**config.mk**
```make
export PLATFORM = asap7
export DESIGN_NAME = ram_arbiter
export DESIGN_NICKNAME = d
export VERILOG_FILES = /design/src/rtl/ram_arbiter_pkg.sv /design/src/rtl/ram_addr_check.sv /design/src/rtl/ram_arbiter.sv
export SDC_FILE = /design/constraint.sdc
export NUM_CORES = 1
export LEC_CHECK = 0
export ABC_AREA = 1
export BUFFER_PORTS_ARGS = -buffer_cell BUFx4_ASAP7_75t_R
export CAP_MARGIN = 5
export CELL_PAD_IN_SITES_DETAIL_PLACEMENT = 2
export CELL_PAD_IN_SITES_GLOBAL_PLACEMENT = 2
export CORE_ASPECT_RATIO = 0.5
export CORE_MARGIN = 0.75
export CORE_UTILIZATION = 27
export CORNER = BC
export DETAILED_ROUTE_END_ITERATION = 10
export PLACE_DENSITY = 0.84
export SLEW_MARGIN = 20
export SYNTH_ARGS = -nofsm -noshare
export SYNTH_HDL_FRONTEND = slang
export SYNTH_SLANG_ARGS = --single-unit
```
**constraint.sdc**
```tcl
# times in ps, capacitances in fF
create_clock -name clk -period 390 [get_ports clk]
set_input_delay 39 -clock clk [delete_from_list [all_inputs] [get_ports clk]]
set_output_delay 39 -clock clk [all_outputs]
set_load 0.5 [all_outputs]
```
**src/rtl/ram_arbiter_pkg.sv**
```systemverilog
// Shared definitions for the data-RAM arbiter: lock FSM encoding,
// requester indices and the default RAM base address.
package ram_arbiter_pkg;

  // Ownership state of the RAM: free for arbitration or locked to one requester
  typedef enum logic [1:0] {
    IDLE = 2'd0,
    OWN0 = 2'd1,
    OWN1 = 2'd2
  } arb_state_t;

  // Requester indices used for the per-requester vectors
  localparam int REQ_CPU = 0;
  localparam int REQ_LDR = 1;

  // Byte address of RAM word 0
  localparam logic [31:0] DEFAULT_BASE_ADDR = 32'h1001_0000;

endpackage : ram_arbiter_pkg

```
**src/rtl/ram_addr_check.sv**
```systemverilog
// Combinational bad-address detector: flags misaligned word accesses and
// addresses outside [BASE_ADDR, BASE_ADDR + 4*MEMORY_DEPTH).
module ram_addr_check
  import ram_arbiter_pkg::*;
#(
  parameter int                    ADDR_WIDTH   = 32,
  parameter int                    MEMORY_DEPTH = 64,
  parameter logic [ADDR_WIDTH-1:0] BASE_ADDR    = ADDR_WIDTH'(DEFAULT_BASE_ADDR)
) (
  input  logic [ADDR_WIDTH-1:0] addr,
  output logic                  bad
);

  // Bounds carry one extra bit so BASE_ADDR + size cannot wrap to a small value
  localparam logic [ADDR_WIDTH:0] LOW_BOUND  = {1'b0, BASE_ADDR};
  localparam logic [ADDR_WIDTH:0] HIGH_BOUND = LOW_BOUND + (ADDR_WIDTH+1)'(4 * MEMORY_DEPTH);

  logic [ADDR_WIDTH:0] addr_ext;

  assign addr_ext = {1'b0, addr};

  // Any one of misalignment, below-range or at/above-end makes the access bad
  always_comb begin
    bad = (addr[1:0] != 2'b00) || (addr_ext < LOW_BOUND) || (addr_ext >= HIGH_BOUND);
  end

endmodule : ram_addr_check

```
**src/rtl/ram_arbiter.sv**
```systemverilog
// Two-requester round-robin arbiter with burst lock in front of the single-port
// data RAM. Grants are combinational; ack/err/rdata come back one cycle later.
module ram_arbiter
  import ram_arbiter_pkg::*;
#(
  parameter int                    DATA_WIDTH   = 32,
  parameter int                    ADDR_WIDTH   = 32,
  parameter int                    MEMORY_DEPTH = 64,
  parameter logic [ADDR_WIDTH-1:0] BASE_ADDR    = ADDR_WIDTH'(DEFAULT_BASE_ADDR)
) (
  input  logic                  clk,
  input  logic                  reset,
  input  logic                  m0_req,
  input  logic                  m0_we,
  input  logic                  m0_lock,
  input  logic [ADDR_WIDTH-1:0] m0_addr,
  input  logic [DATA_WIDTH-1:0] m0_wdata,
  input  logic                  m1_req,
  input  logic                  m1_we,
  input  logic                  m1_lock,
  input  logic [ADDR_WIDTH-1:0] m1_addr,
  input  logic [DATA_WIDTH-1:0] m1_wdata,
  output logic                  m0_gnt,
  output logic                  m1_gnt,
  output logic                  m0_ack,
  output logic                  m1_ack,
  output logic [DATA_WIDTH-1:0] m0_rdata,
  output logic [DATA_WIDTH-1:0] m1_rdata,
  output logic                  m0_err,
  output logic                  m1_err,
  output logic [ADDR_WIDTH-1:0] ram_addr,
  output logic [DATA_WIDTH-1:0] ram_data,
  output logic                  ram_we,
  input  logic [DATA_WIDTH-1:0] ram_q
);

  logic [1:0]            req_vec;
  logic [1:0]            we_vec;
  logic [1:0]            lock_vec;
  logic [1:0]            gnt_vec;
  arb_state_t            state_reg;
  logic                  last_gnt_reg;
  logic                  sel_idx;
  logic                  any_gnt;
  logic [ADDR_WIDTH-1:0] sel_addr;
  logic [DATA_WIDTH-1:0] sel_wdata;
  logic                  sel_we;
  logic                  addr_bad;

  assign req_vec  = {m1_req,  m0_req};
  assign we_vec   = {m1_we,   m0_we};
  assign lock_vec = {m1_lock, m0_lock};

  // Grant: locked owner only, otherwise round-robin on ties; nothing during reset
  always_comb begin
    gnt_vec = 2'b00;
    if (!reset) begin
      case (state_reg)
        IDLE: begin
          if (req_vec == 2'b11) begin
            gnt_vec = last_gnt_reg ? 2'b01 : 2'b10;
          end else begin
            gnt_vec = req_vec;
          end
        end
        OWN0:    gnt_vec[REQ_CPU] = req_vec[REQ_CPU];
        OWN1:    gnt_vec[REQ_LDR] = req_vec[REQ_LDR];
        default: gnt_vec = 2'b00;
      endcase
    end
  end

  assign m0_gnt  = gnt_vec[REQ_CPU];
  assign m1_gnt  = gnt_vec[REQ_LDR];
  assign any_gnt = |gnt_vec;
  assign sel_idx = gnt_vec[REQ_LDR];

  // Steer the granted requester's access fields onto the shared path
  always_comb begin
    sel_addr  = sel_idx ? m1_addr  : m0_addr;
    sel_wdata = sel_idx ? m1_wdata : m0_wdata;
    sel_we    = sel_idx ? m1_we    : m0_we;
  end

  ram_addr_check #(
    .ADDR_WIDTH  (ADDR_WIDTH),
    .MEMORY_DEPTH(MEMORY_DEPTH),
    .BASE_ADDR   (BASE_ADDR)
  ) u_addr_check (
    .addr(sel_addr),
    .bad (addr_bad)
  );

  // RAM drive: parked at word 0 with no write when nobody is granted
  always_comb begin
    ram_addr = BASE_ADDR;
    ram_data = '0;
    ram_we   = 1'b0;
    if (any_gnt) begin
      ram_addr = sel_addr;
      ram_data = sel_wdata;
      ram_we   = sel_we & ~addr_bad & ~reset;
    end
  end

  // Lock FSM and round-robin history
  always_ff @(posedge clk) begin
    if (reset) begin
      state_reg    <= IDLE;
      last_gnt_reg <= 1'b1;
    end else begin
      if (any_gnt) begin
        last_gnt_reg <= sel_idx;
      end
      case (state_reg)
        IDLE: begin
          if (gnt_vec[REQ_CPU] && lock_vec[REQ_CPU]) begin
            state_reg <= OWN0;
          end else if (gnt_vec[REQ_LDR] && lock_vec[REQ_LDR]) begin
            state_reg <= OWN1;
          end
        end
        OWN0:    if (!lock_vec[REQ_CPU]) state_reg <= IDLE;
        OWN1:    if (!lock_vec[REQ_LDR]) state_reg <= IDLE;
        default: state_reg <= IDLE;
      endcase
    end
  end

  genvar gi;
  generate
    for (gi = 0; gi < 2; gi++) begin : g_resp
      logic                  ack_reg;
      logic                  err_reg;
      logic [DATA_WIDTH-1:0] rdata_reg;

      // One-cycle response; rdata holds between grants, zero for writes/bad reads
      always_ff @(posedge clk) begin
        if (reset) begin
          ack_reg   <= 1'b0;
          err_reg   <= 1'b0;
          rdata_reg <= '0;
        end else begin
          ack_reg <= gnt_vec[gi];
          err_reg <= gnt_vec[gi] & addr_bad;
          if (gnt_vec[gi]) begin
            rdata_reg <= (!we_vec[gi] && !addr_bad) ? ram_q : '0;
          end
        end
      end
    end
  endgenerate

  assign m0_ack   = g_resp[0].ack_reg;
  assign m0_err   = g_resp[0].err_reg;
  assign m0_rdata = g_resp[0].rdata_reg;
  assign m1_ack   = g_resp[1].ack_reg;
  assign m1_err   = g_resp[1].err_reg;
  assign m1_rdata = g_resp[1].rdata_reg;

endmodule : ram_arbiter

```
**asap7_excerpts/config.mk**
```make
# From asap7/config.mk (excerpt)
# A value set with ?= is a default, which the design's own settings replace.
export DONT_USE_CELLS          = *x1p*_ASAP7* *xp*_ASAP7*
export DONT_USE_CELLS          += SDF* ICG*
export MIN_ROUTING_LAYER       ?= M2
export MIN_CLK_ROUTING_LAYER   ?= M4
export MAX_ROUTING_LAYER       ?= M7
```
**asap7_excerpts/tech.lef**
```lef
# From asap7/lef/asap7_tech_1x_201209.lef (excerpt)
LAYER M1
  TYPE ROUTING ;
  DIRECTION VERTICAL ;
  PITCH 0.036 ;
  WIDTH 0.018 ;
END M1
LAYER M2
  TYPE ROUTING ;
  DIRECTION HORIZONTAL ;
  WIDTH 0.018 ;
  PITCH 0.045 0.036 ;
END M2
LAYER M3
  TYPE ROUTING ;
  DIRECTION VERTICAL ;
  PITCH 0.036 ;
  WIDTH 0.018 ;
END M3
LAYER M4
  TYPE ROUTING ;
  DIRECTION HORIZONTAL ;
  PITCH 0.048 ;
  WIDTH 0.024 ;
END M4
LAYER M5
  TYPE ROUTING ;
  DIRECTION VERTICAL ;
  PITCH 0.048 ;
  WIDTH 0.024 ;
END M5
LAYER M6
  TYPE ROUTING ;
  DIRECTION HORIZONTAL ;
  PITCH 0.064 ;
  WIDTH 0.032 ;
END M6
LAYER M7
  TYPE ROUTING ;
  DIRECTION VERTICAL ;
  PITCH 0.064 ;
  WIDTH 0.032 ;
  TYPE ROUTING ;
  DIRECTION VERTICAL ;
END M7
# From asap7/lef/asap7sc7p5t_28_R_1x_220121a.lef (excerpt)
SITE asap7sc7p5t
  CLASS CORE ;
  SIZE 0.054 BY 0.270 ;
END asap7sc7p5t
```
**asap7_excerpts/setRC.tcl**
```tcl
# From asap7/setRC.tcl (excerpt)
# Resistance in kohm and capacitance in fF, per um of wire. Final timing uses extracted values instead.
set_layer_rc -layer M2 -resistance 4.62311E-02 -capacitance 1.84542E-01
set_layer_rc -layer M3 -resistance 3.63251E-02 -capacitance 1.53955E-01
set_layer_rc -layer M4 -resistance 2.03083E-02 -capacitance 1.89434E-01
set_layer_rc -layer M5 -resistance 1.93005E-02 -capacitance 1.71593E-01
set_layer_rc -layer M6 -resistance 1.18619E-02 -capacitance 1.76146E-01
set_layer_rc -layer M7 -resistance 1.25311E-02 -capacitance 1.47030E-01
set_wire_rc -signal -resistance 3.23151E-02 -capacitance 1.73323E-01
set_wire_rc -clock -resistance 5.13971E-02 -capacitance 1.44549E-01
```
**asap7_excerpts/cells.lib**
```liberty
/* Parts of the Liberty data used for synthesis and timing (excerpt, values as in the source).
   Cells: for some kinds of gate, the type with the most instances after synthesis of run 1. Some
   cells of the worst setup path after synthesis of run 1 are included. Some of that path's arcs
   have their delay table, in full. All files have the units and conditions of the first. Everything
   else is left out. */
/* asap7/lib/NLDM/asap7sc7p5t_INVBUF_RVT_FF_nldm_220122.lib.gz */
library (asap7sc7p5t_INVBUF_RVT_FF_nldm_211120) {
  delay_model : table_lookup;
  capacitive_load_unit (1,ff);
  leakage_power_unit : "1pW";
  time_unit : "1ps";
  voltage_unit : "1V";
  input_threshold_pct_fall : 50;
  input_threshold_pct_rise : 50;
  nom_temperature : 0;
  nom_voltage : 0.77;
  output_threshold_pct_fall : 50;
  output_threshold_pct_rise : 50;
  slew_lower_threshold_pct_fall : 10;
  slew_lower_threshold_pct_rise : 10;
  slew_upper_threshold_pct_fall : 90;
  slew_upper_threshold_pct_rise : 90;
  operating_conditions (PVT_0P77V_0C) {
    process : 1;
    temperature : 0;
    voltage : 0.77;
  }
  lu_table_template (delay_template_7x7_x1) {
    variable_1 : input_net_transition;
    variable_2 : total_output_net_capacitance;
  }
  cell (BUFx3_ASAP7_75t_R) {
    area : 0.08748;
    pin (Y) {
      direction : output;
      function : "A";
      max_capacitance : 92.16;
      timing () {
        related_pin : "A";
        timing_sense : positive_unate;
        timing_type : combinational;
        cell_rise (delay_template_7x7_x1) {
          index_1 ("5, 10, 20, 40, 80, 160, 320");
          index_2 ("1.44, 2.88, 5.76, 11.52, 23.04, 46.08, 92.16");
          values ( \
            "11.5991, 13.2707, 16.1685, 21.4832, 31.7658, 52.1587, 92.8633", \
            "13.1278, 14.7776, 17.6644, 22.9715, 33.2555, 53.6453, 94.3518", \
            "15.8255, 17.495, 20.3944, 25.6585, 35.9459, 56.3511, 97.0527", \
            "19.397, 21.1285, 24.0605, 29.4169, 39.6587, 60.0748, 100.767", \
            "24.01, 25.8579, 28.8689, 34.2457, 44.549, 64.9698, 105.804", \
            "29.7434, 31.8028, 35.0564, 40.4207, 50.6544, 71.1613, 111.883", \
            "36.184, 38.5544, 42.1955, 48.0169, 58.3653, 78.6883, 119.356" \
          );
        }
      }
    }
    pin (A) {
      direction : input;
      capacitance : 0.693513;
    }
  }
  cell (INVx1_ASAP7_75t_R) {
    area : 0.04374;
    leakage_power () {
      value : 32.6162;
    }
    pin (Y) {
      direction : output;
      function : "!A";
      max_capacitance : 46.08;
    }
    pin (A) {
      direction : input;
      capacitance : 0.683716;
    }
  }
}
/* asap7/lib/NLDM/asap7sc7p5t_SIMPLE_RVT_FF_nldm_211120.lib.gz */
library (asap7sc7p5t_SIMPLE_RVT_FF_nldm_250407) {
  lu_table_template (delay_template_7x7) {
    variable_1 : input_net_transition;
    variable_2 : total_output_net_capacitance;
  }
  cell (AND3x1_ASAP7_75t_R) {
    area : 0.08748;
    cell_leakage_power : 64.4823;
    leakage_power () {
      value : 64.4823;
    }
    pin (Y) {
      direction : output;
      function : "(A * B * C)";
      max_capacitance : 46.08;
    }
    pin (A) {
      direction : input;
      capacitance : 0.653322;
    }
    pin (B) {
      direction : input;
      capacitance : 0.612447;
    }
    pin (C) {
      direction : input;
      capacitance : 0.645417;
    }
  }
  cell (NAND2x1_ASAP7_75t_R) {
    area : 0.08748;
    cell_leakage_power : 73.0228;
    leakage_power () {
      value : 73.0228;
    }
    pin (Y) {
      direction : output;
      function : "(!A) + (!B)";
      max_capacitance : 46.08;
    }
    pin (A) {
      direction : input;
      capacitance : 1.07898;
    }
    pin (B) {
      direction : input;
      capacitance : 1.08055;
    }
  }
  cell (NOR2x1_ASAP7_75t_R) {
    area : 0.08748;
    pin (Y) {
      direction : output;
      function : "(!A * !B)";
      max_capacitance : 46.08;
      timing () {
        related_pin : "B";
        timing_sense : negative_unate;
        timing_type : combinational;
        cell_fall (delay_template_7x7) {
          index_1 ("5, 10, 20, 40, 80, 160, 320");
          index_2 ("0.72, 1.44, 2.88, 5.76, 11.52, 23.04, 46.08");
          values ( \
            "5.76459, 7.58798, 11.061, 17.8188, 31.1867, 57.8425, 111.108", \
            "7.09374, 9.07232, 12.5792, 19.3799, 32.7821, 59.4597, 112.744", \
            "8.81029, 11.4265, 15.6103, 22.5113, 35.9617, 62.696, 115.993", \
            "11.1162, 14.5169, 20.0074, 28.5541, 42.3803, 69.1332, 122.453", \
            "14.1667, 18.6409, 25.8586, 37.1815, 54.4579, 82.1005, 135.469", \
            "18.2503, 24.149, 33.5791, 48.4299, 71.3225, 106.142, 161.47", \
            "23.5388, 31.4111, 43.8414, 63.4648, 93.5587, 139.744, 209.659" \
          );
        }
      }
    }
    pin (A) {
      direction : input;
      capacitance : 1.08944;
    }
    pin (B) {
      direction : input;
      capacitance : 1.10419;
    }
  }
}
/* asap7/lib/NLDM/asap7sc7p5t_SEQ_RVT_FF_nldm_220123.lib */
library (asap7sc7p5t_SEQ_RVT_FF_nldm_220123) {
  cell (DFFHQNx1_ASAP7_75t_R) {
    area : 0.2916;
    leakage_power () {
      value : 150.698;
    }
    pin (QN) {
      direction : output;
      function : "IQN";
      max_capacitance : 46.08;
    }
    pin (CLK) {
      direction : input;
      capacitance : 0.52201;
    }
    pin (D) {
      direction : input;
      capacitance : 0.62135;
    }
    ff (IQN,IQNN) {
      clocked_on : "CLK";
      next_state : "!D";
    }
  }
}
```
# Word-level counts from Yosys, hierarchy flattened
# Cells that the tools add are included.
[word_totals] output_inout_bits=135 regBits=71
[op_classes] n_reduce_logical=13 mux=18 eq_ne=6 n_lt_le_gt_ge=2 bitwise_logic=6
[ops] operator="two-way mux 32 bit" n=6
[ops] operator=">= comparator 32 x 29 -> 1 bit, second input constant" n=1
[ops] operator="< comparator 32 x 29 -> 1 bit, second input constant" n=1
[ops] operator="two-way mux 2 bit" n=7
[ops] operator="case mux 2 bit (3 select lines)" n=1
[ops] operator="bitwise AND 1 bit" n=4
[ops] operator="== test 2 bit, second input constant" n=2
[ops] operator="logical AND 1 bit" n=4
[ops] operator="inequality test 2 bit, second input constant" n=2
[ops] operator="case mux 1 bit (2 select lines)" n=2
[ops] operator="zero test 1 bit" n=3
[ops] operator="inequality test 3 bit, second input constant" n=1
[ops] operator="AND reduction 3 bit" n=1
[ops] operator="== test 2 x 1 -> 1 bit, second input constant" n=1
[ops] operator="zero test 2 bit" n=1
[ops] operator="logical OR 1 bit" n=2
[ops] operator="two-way mux 1 bit" n=2
[ops] operator="NOT 1 bit" n=2
[ops] operator="nonzero test 2 bit" n=1
[ops] operator="OR reduction 2 bit" n=1

# Depth between registers and ports, before layout
# Gate-level depths: netlist of run 1.
[logic_depth] depth_word=12 depth_mapped=14 mapped_depth_nobuf=12

# Cells and area by module
# From an unflattened synthesis of run 1, not the netlist that was laid out.
[hier_totals] hier_cells=669 area_unflattened_um2=71.267
[by_module_without_submodules] module="ram_arbiter" cells_each=644 n_inst=1 seq_area_each_um2=20.704 area_per_inst_um2=68.643
[by_module_without_submodules] module="ram_addr_check" cells_each=25 n_inst=1 seq_area_each_um2=0.000 area_per_inst_um2=2.624

# Least setup slack after synthesis of run 1
# OpenSTA, ideal clock, no wires.
[synth_timing] path_type="reg2out" from="reg state_reg[0]" to="out ram_we" path_stages_with_launch=12 t_arrival_ps=256.6 path_buffers=2 required_time_ps=351.0 slack_ps=94.4 cell_sequence="DFFHQNx1 > NAND2x2 > NOR2x2 > NAND2x2 > BUFx3 > OAI21x1 > NAND2x1 > NOR2x1 > NAND3x1 > NOR2x2 > BUFx6f > AND3x1"
[synth_via] elab_chain_cells=11
[synth_lines] element="from (decl)" line_no="ram_arbiter.sv:41" rtl="arb_state_t state_reg;"
[synth_lines] element="from (signal assigned)" line_no="ram_arbiter.sv:109" rtl="state_reg <= IDLE;"
[synth_lines] element="from (signal assigned)" line_no="ram_arbiter.sv:118" rtl="state_reg <= OWN0;"
[synth_lines] element="from (signal assigned)" line_no="ram_arbiter.sv:120" rtl="state_reg <= OWN1;"
[synth_lines] element="== test 2 bit or zero test 2 bit (tied branches)" line_no="ram_arbiter.sv:58" rtl="case (state_reg)"
[synth_lines] element="case mux 1 bit (2 select lines)" line_no="ram_arbiter.sv:58"
[synth_lines] element="two-way mux 2 bit (*)" line_no="ram_arbiter.sv:57" rtl="if (!reset) begin"
[synth_lines] element="two-way mux 32 bit" line_no="ram_arbiter.sv:80" rtl="sel_addr = sel_idx ? m1_addr : m0_addr;"
[synth_lines] element="< comparator 32 x 29 -> 1 bit or nonzero test 2 bit (tied branches)" line_no="ram_addr_check.sv:24" rtl="bad = (addr[1:0] != 2'b00) || (addr_ext < LOW_BOUND) || (addr_ext >= HIGH_BOUND);"
[synth_lines] element="logical OR 1 bit (2 in series)" line_no="ram_addr_check.sv:24"
[synth_lines] element="NOT 1 bit" line_no="ram_arbiter.sv:102" rtl="ram_we = sel_we & ~addr_bad & ~reset;"
[synth_lines] element="bitwise AND 1 bit (2 in series)" line_no="ram_arbiter.sv:102"
[synth_lines] element="two-way mux 1 bit (*)" line_no="ram_arbiter.sv:99" rtl="if (any_gnt) begin"
[synth_lines] element="to (decl)" line_no="ram_arbiter.sv:33" rtl="output logic ram_we,"
# Every way passes the cells marked *; elsewhere a longest branch is shown, timed or not.

# Final worst setup path of run 1
# Ends and elaborated chain as after synthesis.

# The excerpt's cells in the synthesized netlist of run 1
[synth_cells_by_type] cell="INVx1" n=134 area_um2=5.861
[synth_cells_by_type] cell="NAND2x1" n=105 area_um2=9.185
[synth_cells_by_type] cell="AND3x1" n=73 area_um2=6.386
[synth_cells_by_type] cell="DFFHQNx1" n=71 area_um2=20.704
[synth_cells_by_type] cell="NOR2x1" n=33 area_um2=2.887
[synth_cells_by_type] cell="BUFx3" n=8 area_um2=0.700
[synth_cells_by_type] cell="other types (17)" n=252 area_um2=28.854
[synth_cells_by_type] cell="all cells" n=676 area_um2=74.577

# Cell delays on the worst setup path before layout of run 1
# OpenSTA, ideal clock, no wires.
[synth_launch] path_type="reg2out" launch_clock_arrival_ps=0.0
[synth_arcs] cell="DFFHQNx1" pins="CLK to QN" edge_in_out="rise to fall" input_transition_ps=0.0 fanout=6 output_load_fF=6.14 arc_delay_ps=49.9
[synth_arcs] cell="NAND2x2" pins="A to Y" edge_in_out="fall to rise" input_transition_ps=39.9 fanout=2 output_load_fF=3.33 arc_delay_ps=20.3
[synth_arcs] cell="NOR2x2" pins="B to Y" edge_in_out="rise to fall" input_transition_ps=22.6 fanout=8 output_load_fF=9.93 arc_delay_ps=21.5
[synth_arcs] cell="NAND2x2" pins="A to Y" edge_in_out="fall to rise" input_transition_ps=29.8 fanout=8 output_load_fF=8.24 arc_delay_ps=25.3
[synth_arcs] cell="BUFx3" pins="A to Y" edge_in_out="rise to rise" input_transition_ps=33.5 fanout=10 output_load_fF=8.37 arc_delay_ps=25.3
[synth_arcs] cell="OAI21x1" pins="A2 to Y" edge_in_out="rise to fall" input_transition_ps=20.3 fanout=2 output_load_fF=2.17 arc_delay_ps=11.8
[synth_arcs] cell="NAND2x1" pins="B to Y" edge_in_out="fall to rise" input_transition_ps=15.9 fanout=1 output_load_fF=1.10 arc_delay_ps=10.5
[synth_arcs] cell="NOR2x1" pins="B to Y" edge_in_out="rise to fall" input_transition_ps=13.5 fanout=2 output_load_fF=2.33 arc_delay_ps=12.2
[synth_arcs] cell="NAND3x1" pins="C to Y" edge_in_out="fall to rise" input_transition_ps=16.8 fanout=1 output_load_fF=2.04 arc_delay_ps=18.5
[synth_arcs] cell="NOR2x2" pins="A to Y" edge_in_out="rise to fall" input_transition_ps=23.4 fanout=8 output_load_fF=11.09 arc_delay_ps=24.3
[synth_arcs] cell="BUFx6f" pins="A to Y" edge_in_out="fall to fall" input_transition_ps=33.9 fanout=10 output_load_fF=12.80 arc_delay_ps=24.6
[synth_arcs] cell="AND3x1" pins="A to Y" edge_in_out="fall to fall" input_transition_ps=15.0 fanout=1 output_load_fF=0.50 arc_delay_ps=12.5
[synth_path_end] t_arrival_ps=256.6 required_time_ps=351.0 slack_ps=94.4

==> metrics.cfg, run 1 <==
[power_and_ir_drop]
comb_power_share_pct=31.5
ir_drop_mv=2.75
seqPwrFrac_pct=37.0
powerDensity_nw_per_um2=7030
swShare_pct=28.2
internal-power_uw=542
power.switching_uw=213
clockPowerShare_pct=31.6
p_leak_nw=72.0

[global_route]
grtUsagem2_pct=17.1
grt_pass1_wl_um=3860
grt_util_m3_pct=19.2
gr-usage-m4_pct=4.01
grt_max_degree=43
grt_pass1_vias=7429
grt_most_used_layer=M3
gr-total-overflow=0
track_usage_pct=9.25

[finish]
final.fill_count=1759
synthToLayoutAreaGrowth_pct=44.0
antennaDiodeCount=0
final_nets=1125
finalNonFillerCells=1046
layout-drive-gt1-share_pct=36.5
fin_util_pct=39.4

[yosys]
avgSynthCellArea_sq_um=0.110
synth_top_area_share_pct=27.8
synth_cells=676
ys_seq_area_share_pct=27.8
ys_types=23
yosysWarnings=1
synth_area_leaders=DFFHQNx1, NAND2x1, NAND3x1
synth-async-reset-ratio_pct=0
synth_top_flop_cell=DFFHQNx1
synth_top_area_cell=DFFHQNx1
syn_area_sq_um=74.6
syn_nets=844
ys_ff_latch=71
yosysMostFrequentCell=INVx1
ys_top_cells_by_count=INVx1, NAND2x1, AND3x1

[floorplan]
core_area_sq_um=273
die_w_um=25.0
die-area_sq_um=331
num_io_pins=303
initial_core_util_pct=27.3
die_h_um=13.3
num_rows=43

[timing]
finalSetupViolCount=0
rsz0062_at_grt=false
hold_viol_final=0
relSlewSlack_pct=58.6
finalClockSkew_ps=1.62
tns_ps=0
min_period_over_period_pct=94.1
fmax_ghz=2.73
worst_pin_slew_ps=133
drv_slew=0
fin_crit_ps=367

[clock_tree]
cts_buffers=9
cts_tree=built
cts_repair_resize_count=0
cts.clk_slew.worst_paths_ps=11
cts_buffer_depth=2
root_buffer=BUFx8
post-cts-setup-buffer-count=0
cts.sinks=71
clk_latency_ps=40
cts_max_level=3

[setup_path]
critPathMaxFanout=18
critPathMaxStageDelay_ps=55
path_buf_inv=1
cp-start-kind=register
crit_slowest_cell=DFFHQNx1
worstPathCellList=NAND2x2, NOR2x2, NAND2x2, NAND2x1, NAND2x1, NOR2x1, NAND2x1, NOR2x1, NAND2x1, NOR2x2, AND3x1, BUFx4
critPathMostFrequentCell=NAND2x1
critical_path_arrival_ps=328
cp_top_family=simple AND/OR/NAND/NOR gates
endpoint_kind=primary output
required_ps=351
crit_type=register to primary output

[routing]
routed_wl_um=2530
ant_nets=0
via_per_inst=6.58
drtIter0Drc=111
drcViolationCount=0
firstDrtPassIters=4
route.vias.total=6878
wl_per_cell_um=2.42

[place]
placedCellCount=1030
hpwlAfterDp_um=2000
place_congestion=0.571
portBuffers=302

[min_path]
hold_path.class=input port to register

[flow_run]
cap_violations=0

[outcome]
status=complete, no violations

[kinds of logic (layout without fill, tap and decap cells)]
| family | count (synthesis) | count (layout) | synth area share [%] |
|---|---|---|---|
| AND/OR/NAND/NOR | 278 | 280 | 38.0 |
| buffers and inverters | 182 | 464 | 13.5 |
| AO/OA/AOI/OAI | 145 | 145 | 20.7 |
| flip-flops | 71 | 71 | 27.8 |
[cells in the final DEF (no fill, tap or decap)]
| cell type | Yosys | routed |
|---|---|---|
| BUFx4 | 0 | 302 |
| INVx1 | 134 | 134 |
| NAND2x1 | 105 | 106 |
| AND3x1 | 73 | 73 |
| DFFHQNx1 | 71 | 71 |
| OAI21x1 | 60 | 60 |
| AO21x1 | 50 | 50 |
| NAND3x1 | 44 | 44 |
| NOR2x1 | 33 | 34 |
| AOI21x1 | 33 | 33 |
| AND2x2 | 11 | 11 |
| BUFx3 | 8 | 11 |
| BUFx8 | 0 | 9 |
| NOR2x2 | 4 | 4 |
| NAND2x2 | 3 | 3 |
| NOR3x1 | 2 | 2 |
| BUFx4f | 2 | 2 |
| BUFx2 | 30 | 2 |
| BUFx6f | 7 | 2 |
| INVx4 | 1 | 1 |
| NAND3x2 | 1 | 1 |
| OR5x1 | 1 | 1 |
| AO22x1 | 1 | 1 |
| OR3x1 | 1 | 1 |
| OA211x2 | 1 | 1 |
| BUFx12 | 0 | 1 |
[power by group through the flow]
stage	sequential (mW)	combinational [mW]	clock, mW
floorplan	0.287	0.127	0
global placement	0.287	0.236	0
detailed placement	0.287	0.238	0
CTS	0.279	0.239	0.242
global route	0.279	0.248	0.252
finish	0.279	0.238	0.238
[path summary, 6_finish.rpt]
path,start,to,slack [ps],cells after the start
hold / removal,reset,state_reg[0]$_SDFFE_PP0P_,16,2
setup reg to reg,state_reg[0]$_SDFFE_PP0P_,m0_rdata[9]$_SDFFE_PP0P_,41,13
hold reg to reg,m1_rdata[16]$_SDFFE_PP0P_,m1_rdata[16]$_SDFFE_PP0P_,47,3
setup / recovery,state_reg[0]$_SDFFE_PP0P_,ram_we,23,12
[what timing repair did]
item,in CTS,in global routing
hold buffers,0,0
endpoints found under the setup margin,0,1
endpoints found under the hold margin,0,0
[area by class of cell]
| type | count | area, sq um | share of cell area (%) |
|---|---|---|---|
| Clock buffer | 14 | 2.19 | 2.04 |
| Inverter | 135 | 5.95 | 5.54 |
| Multi-Input combinational cell | 425 | 44.0 | 40.9 |
| Sequential cell | 71 | 20.7 | 19.3 |
| Tap cell | 86 | 2.51 | 2.34 |
| Timing Repair Buffer | 315 | 32.1 | 29.9 |
[stage by stage]
step           total power, mW  setup WS, ps  hold slack, ps  area [sq um]
6_report                 0.755          23.0            15.6           107
5_1_grt                  0.779          6.01            13.4           107
4_1_cts                  0.760          9.19            13.8           107
3_5_place_dp             0.526          39.9            46.7           105
3_3_place_gp             0.523          44.2            46.1           105
2_1_floorplan            0.414          94.4            40.4          74.6
[layer usage]
layer / share of wire [%] / wire length, um / vias to the layer above
M2: 34 / 864 / 3504
M6: 0 / 0 / 0
M5: 9.5 / 239 / 0
M4: 7.5 / 189 / 283
M1: - / - / 2682
M7: 0 / 0 / -
M3: 49 / 1230 / 409
Note: power is estimated with default switching activity, not from simulation.
==> run 2, diff against run 1 <==
--- a/config.mk
+++ b/config.mk
@@ -15,4 +15,5 @@
 export CORE_UTILIZATION = 27
 export CORNER = BC
+export CTS_CLUSTER_SIZE = 16
 export DETAILED_ROUTE_END_ITERATION = 10
 export PLACE_DENSITY = 0.84
==> constraint.sdc (replaced) <==
# times in ps, capacitances in fF
create_clock -name clk -period 390 [get_ports clk]
set_input_delay 39 -clock clk [delete_from_list [all_inputs] [get_ports clk]]
set_output_delay 39 -clock clk [all_outputs]
set_load 5 [all_outputs]
==> metrics.cfg, run 2 (same netlist as run 1, synthesis figures left out) <==
[setup_path]
cp-start-kind=register
required_ps=351
endpoint_kind=primary output
critPathMaxFanout=17
critical_path_arrival_ps=333
crit_type=register to primary output

[global_route]
grt_pass1_wl_um=3850
track_usage_pct=9.18
grt_pass1_vias=7385
gr-total-overflow=0
grt_max_degree=39

[routing]
ant_nets=0
routed_wl_um=2520
drcViolationCount=0
route.vias.total=6847
wl_per_cell_um=2.40
firstDrtPassIters=3
drtIter0Drc=105
via_per_inst=6.53

[timing]
finalSetupViolCount=0
fin_crit_ps=372
worst_pin_slew_ps=125
rsz0062_at_grt=false
relSlewSlack_pct=61.0
hold_viol_final=0
finalClockSkew_ps=2.31
fmax_ghz=2.69
min_period_over_period_pct=95.4
tns_ps=0
drv_slew=0

[power_and_ir_drop]
clockPowerShare_pct=31.9
comb_power_share_pct=33.8
swShare_pct=31.5
internal-power_uw=556
seqPwrFrac_pct=34.4
ir_drop_mv=2.48
power.switching_uw=256
powerDensity_nw_per_um2=7530
p_leak_nw=72.3

[finish]
antennaDiodeCount=0
final.fill_count=1748
design_area_sq_um=108
final_cell_mix=BUFx4, INVx1, NAND2x1
synthToLayoutAreaGrowth_pct=44.6
final_common_cell=BUFx4
final_nets=1126
layout-drive-gt1-share_pct=36.8

[floorplan]
die_w_um=25.0
initial_core_util_pct=27.3
die-area_sq_um=331
num_rows=43
die_h_um=13.3
num_io_pins=303
core_area_sq_um=273

[clock_tree]
cts_buffers=9
cts_max_level=3
hold_buffers=0
cts_buffer_depth=2
cts_tree=built
root_buffer=BUFx8
clk_latency_ps=41
cts.sinks=71
cts.clk_slew.worst_paths_ps=12

[outcome]
status=complete, no violations

[place]
portBuffers=302
hpwlAfterDp_um=2020
place_congestion=0.552
placed_area_sq_um=105

[flow_run]
cap_violations=0

[min_path]
hold_path.class=input port to register

[run 2: changes by cell type in the layout (fill, tap and decap cells not counted), sizes merged]
| cell | previous run | this run |
|---|---|---|
| BUF | 329 | 331 |
| INV | 135 | 136 |
[run 2: metal layers]
layer / wire [um] / global-route usage, % / up-vias
M5: 244 / 4.97 / 0
M3: 1250 / 19.5 / 404
M6: 0 / 0 / 0
M4: 198 / 4.11 / 278
M7: 0 / 0 / -
M2: 831 / 16.3 / 3480
M1: - / - / 2685
[run 2: power by group through the flow]
stage	Sequential, mW	Clock [mW]	Combinational (mW)
after global routing	0.279	0.272	0.285
final	0.279	0.259	0.274
after detailed placement	0.287	0	0.275
after floorplan	0.287	0	0.163
after CTS	0.279	0.263	0.276
after global placement	0.287	0	0.273
[run 2: path summary, 6_finish.rpt]
kind                                                 from                   endpoint  slack, ps  depth (start not counted)
worst min register to register  m1_rdata[14]$_SDFFE_PP0P_  m1_rdata[14]$_SDFFE_PP0P_         47                          3
worst max-delay path            state_reg[1]$_SDFFE_PP0P_               ram_addr[19]         18                          8
worst min-delay path                             ram_q[8]   m1_rdata[8]$_SDFFE_PP0P_         16                          3
worst max register to register  state_reg[0]$_SDFFE_PP0P_  m0_rdata[20]$_SDFFE_PP0P_         42                         13
[run 2: timing repair]
item | 4_1_cts | 5_1_grt
setup endpoints to repair | 0 | 9
gates resized for setup | 0 | 1
setup buffers | 0 | 0
hold endpoints to repair | 0 | 0
[run 2: critical path: stages (launching register included)]
cell	delay [ps]
DFFHQNx1	58
NAND2x2	26
NOR2x2	37
NOR2x2	40
NOR2x1	16
BUFx3	28
INVx1	33
AND2x2	19
BUFx4	21
[run 2: area by class of cell]
class	count	area, sq um	area share, %
clock buffer	15	2.39	2.22
clock inverter	1	0.0729	0.0676
inverter	135	5.95	5.52
multi-input combinational	425	44.0	40.8
sequential	71	20.7	19.2
tap	86	2.51	2.33
timing repair buffer	316	32.2	29.8
[run 2: through the flow]
step	power (mW)	cells	hold slack [ps]	util, %	worst slack (ps)
after floorplan	0.450	676	40.4	-	83.3
after global placement	0.560	1031	46.1	38.5	39.9
after detailed placement	0.562	1031	46.5	38.5	36.2
after CTS	0.817	1047	15.4	39.4	6.59
after global routing	0.836	1049	13.7	39.5	1.41
final	0.811	1049	16.1	39.5	18.0
==> run 3, diff against run 2 <==
- CTS_BUF_LIST: default -> BUFx4_ASAP7_75t_R
==> metrics.cfg, run 3 (same netlist as run 1, synthesis figures left out) <==
[outcome]
status=complete, no violations

[timing]
rsz0062_at_grt=false
tns_ps=0
fmax_ghz=2.68
fin_crit_ps=373
drv_slew=0
finalClockSkew_ps=2.85
worst_pin_slew_ps=127
relSlewSlack_pct=60.2
hold_ws_ps=8.17
hold_viol_final=0
finalSetupViolCount=0
min_period_over_period_pct=95.7

[clock_tree]
clk_latency_ps=47
root_buffer=BUFx4
cts_buffers=9
cts.sinks=71
cts_max_level=3
cts_buffer_depth=2
hold_buffers=0
cts.clk_slew.worst_paths_ps=18
cts_tree=built

[setup_path]
crit_slowest_cell=DFFHQNx1
critPathMaxStageDelay_ps=60
endpoint_kind=primary output
path_buf_inv=2
critical_path_arrival_ps=334
critPathMaxFanout=16
cp-start-kind=register
required_ps=351
crit_start=state_reg[1]$_SDFFE_PP0P_
crit_type=register to primary output
r2r_start=state_reg[0]$_SDFFE_PP0P_
worstPathCellList=NAND2x2, NOR2x2, BUFx3, OAI21x1, OAI21x1, NOR2x1, NAND2x1, NOR2x1, NAND2x1, NOR2x2, AND3x1, BUFx4
reg2reg_slack_ps=43
cp_top_family=simple AND/OR/NAND/NOR gates

[floorplan]
die_h_um=13.3
die-area_sq_um=331
core_area_sq_um=273
die_w_um=25.0
initial_core_util_pct=27.3
num_io_pins=303
num_rows=43

[global_route]
grt_pass1_wl_um=3840
track_usage_pct=9.16
gr-total-overflow=0
grt_max_degree=39
grt_pass1_vias=7365

[routing]
wl_per_cell_um=2.39
drtIter0Drc=114
firstDrtPassIters=2
ant_nets=0
drcViolationCount=0
via_per_inst=6.56
routed_wl_um=2520
route.vias.total=6916

[power_and_ir_drop]
powerDensity_nw_per_um2=6690
ir_drop_mv=2.07
p_leak_nw=71.9

[min_path]
hold_path.class=input port to register
holdCritStartpoint=ram_q[8]

[finish]
final_common_cell=BUFx4
fin_util_pct=39.3
final_nets=1131
final_cell_mix=BUFx4, INVx1, NAND2x1
antennaDiodeCount=0
layout-drive-gt1-share_pct=37.1
synthToLayoutAreaGrowth_pct=43.8

[place]
hpwlAfterDp_um=2020
portBuffers=302
place_congestion=0.552

[flow_run]
cap_violations=0

run 3: cell types whose count changed in the layout (fill, tap and decap cells not counted), sizes merged:
cell	delta
BUF	-1
INV	+6
run 3: metrics by stage:
stage	power (mW)	cells	worst slack, ps	cell area, sq um
5_1_grt	0.740	1054	4.56	107
6_report	0.718	1054	16.8	107
4_1_cts	0.720	1048	1.27	107
3_3_place_gp	0.560	1031	39.9	105
2_1_floorplan	0.450	676	83.3	74.6
3_5_place_dp	0.562	1031	36.2	105
run 3: layout make-up:
class,instances,area (sq um)
Fill cell,1751,165
Inverter,135,5.95
Timing Repair Buffer,321,32.7
Clock buffer,9,0.919
Multi-Input combinational cell,425,44.0
Clock inverter,7,0.423
Tap cell,86,2.51
Sequential cell,71,20.7
run 3: path summary, 6_finish.rpt:
check / to / cells past startpoint
worst max-delay path: ram_we / 12
worst min-delay path: m1_rdata[8]$_SDFFE_PP0P_ / 3
worst max register to register: m0_rdata[9]$_SDFFE_PP0P_ / 12
worst min register to register: m1_rdata[14]$_SDFFE_PP0P_ / 3
run 3: what timing repair did:
action	CTS	global route
setup endpoints to repair	1	13
gates cloned	1	1
setup buffers	0	5
gates resized for setup	0	1
pin swaps	1	2
run 3: power breakdown:
group          internal (mW)  switching [mW]  total [mW]
logic                  0.128           0.149       0.277
registers              0.275         0.00176       0.277
clock network         0.0613           0.103       0.164
total                  0.464           0.253       0.718
run 3: per-layer routing:
metal  vias to the layer above  routed length (um)  GRT usage [%]  share of wire, %
M3                         423                1250           19.4                50
M4                         285                 199           4.07               7.9
M5                           0                 244           4.85               9.7
M7                           -                   0              0                 0
M1                        2695                   -              -                 -
M6                           0                   0              0                 0
M2                        3513                 819           16.3                33
run 3: worst min-delay path, cell delays in order:
cell	delay (ps)
BUFx4	16
INVx1	7
OAI21x1	6
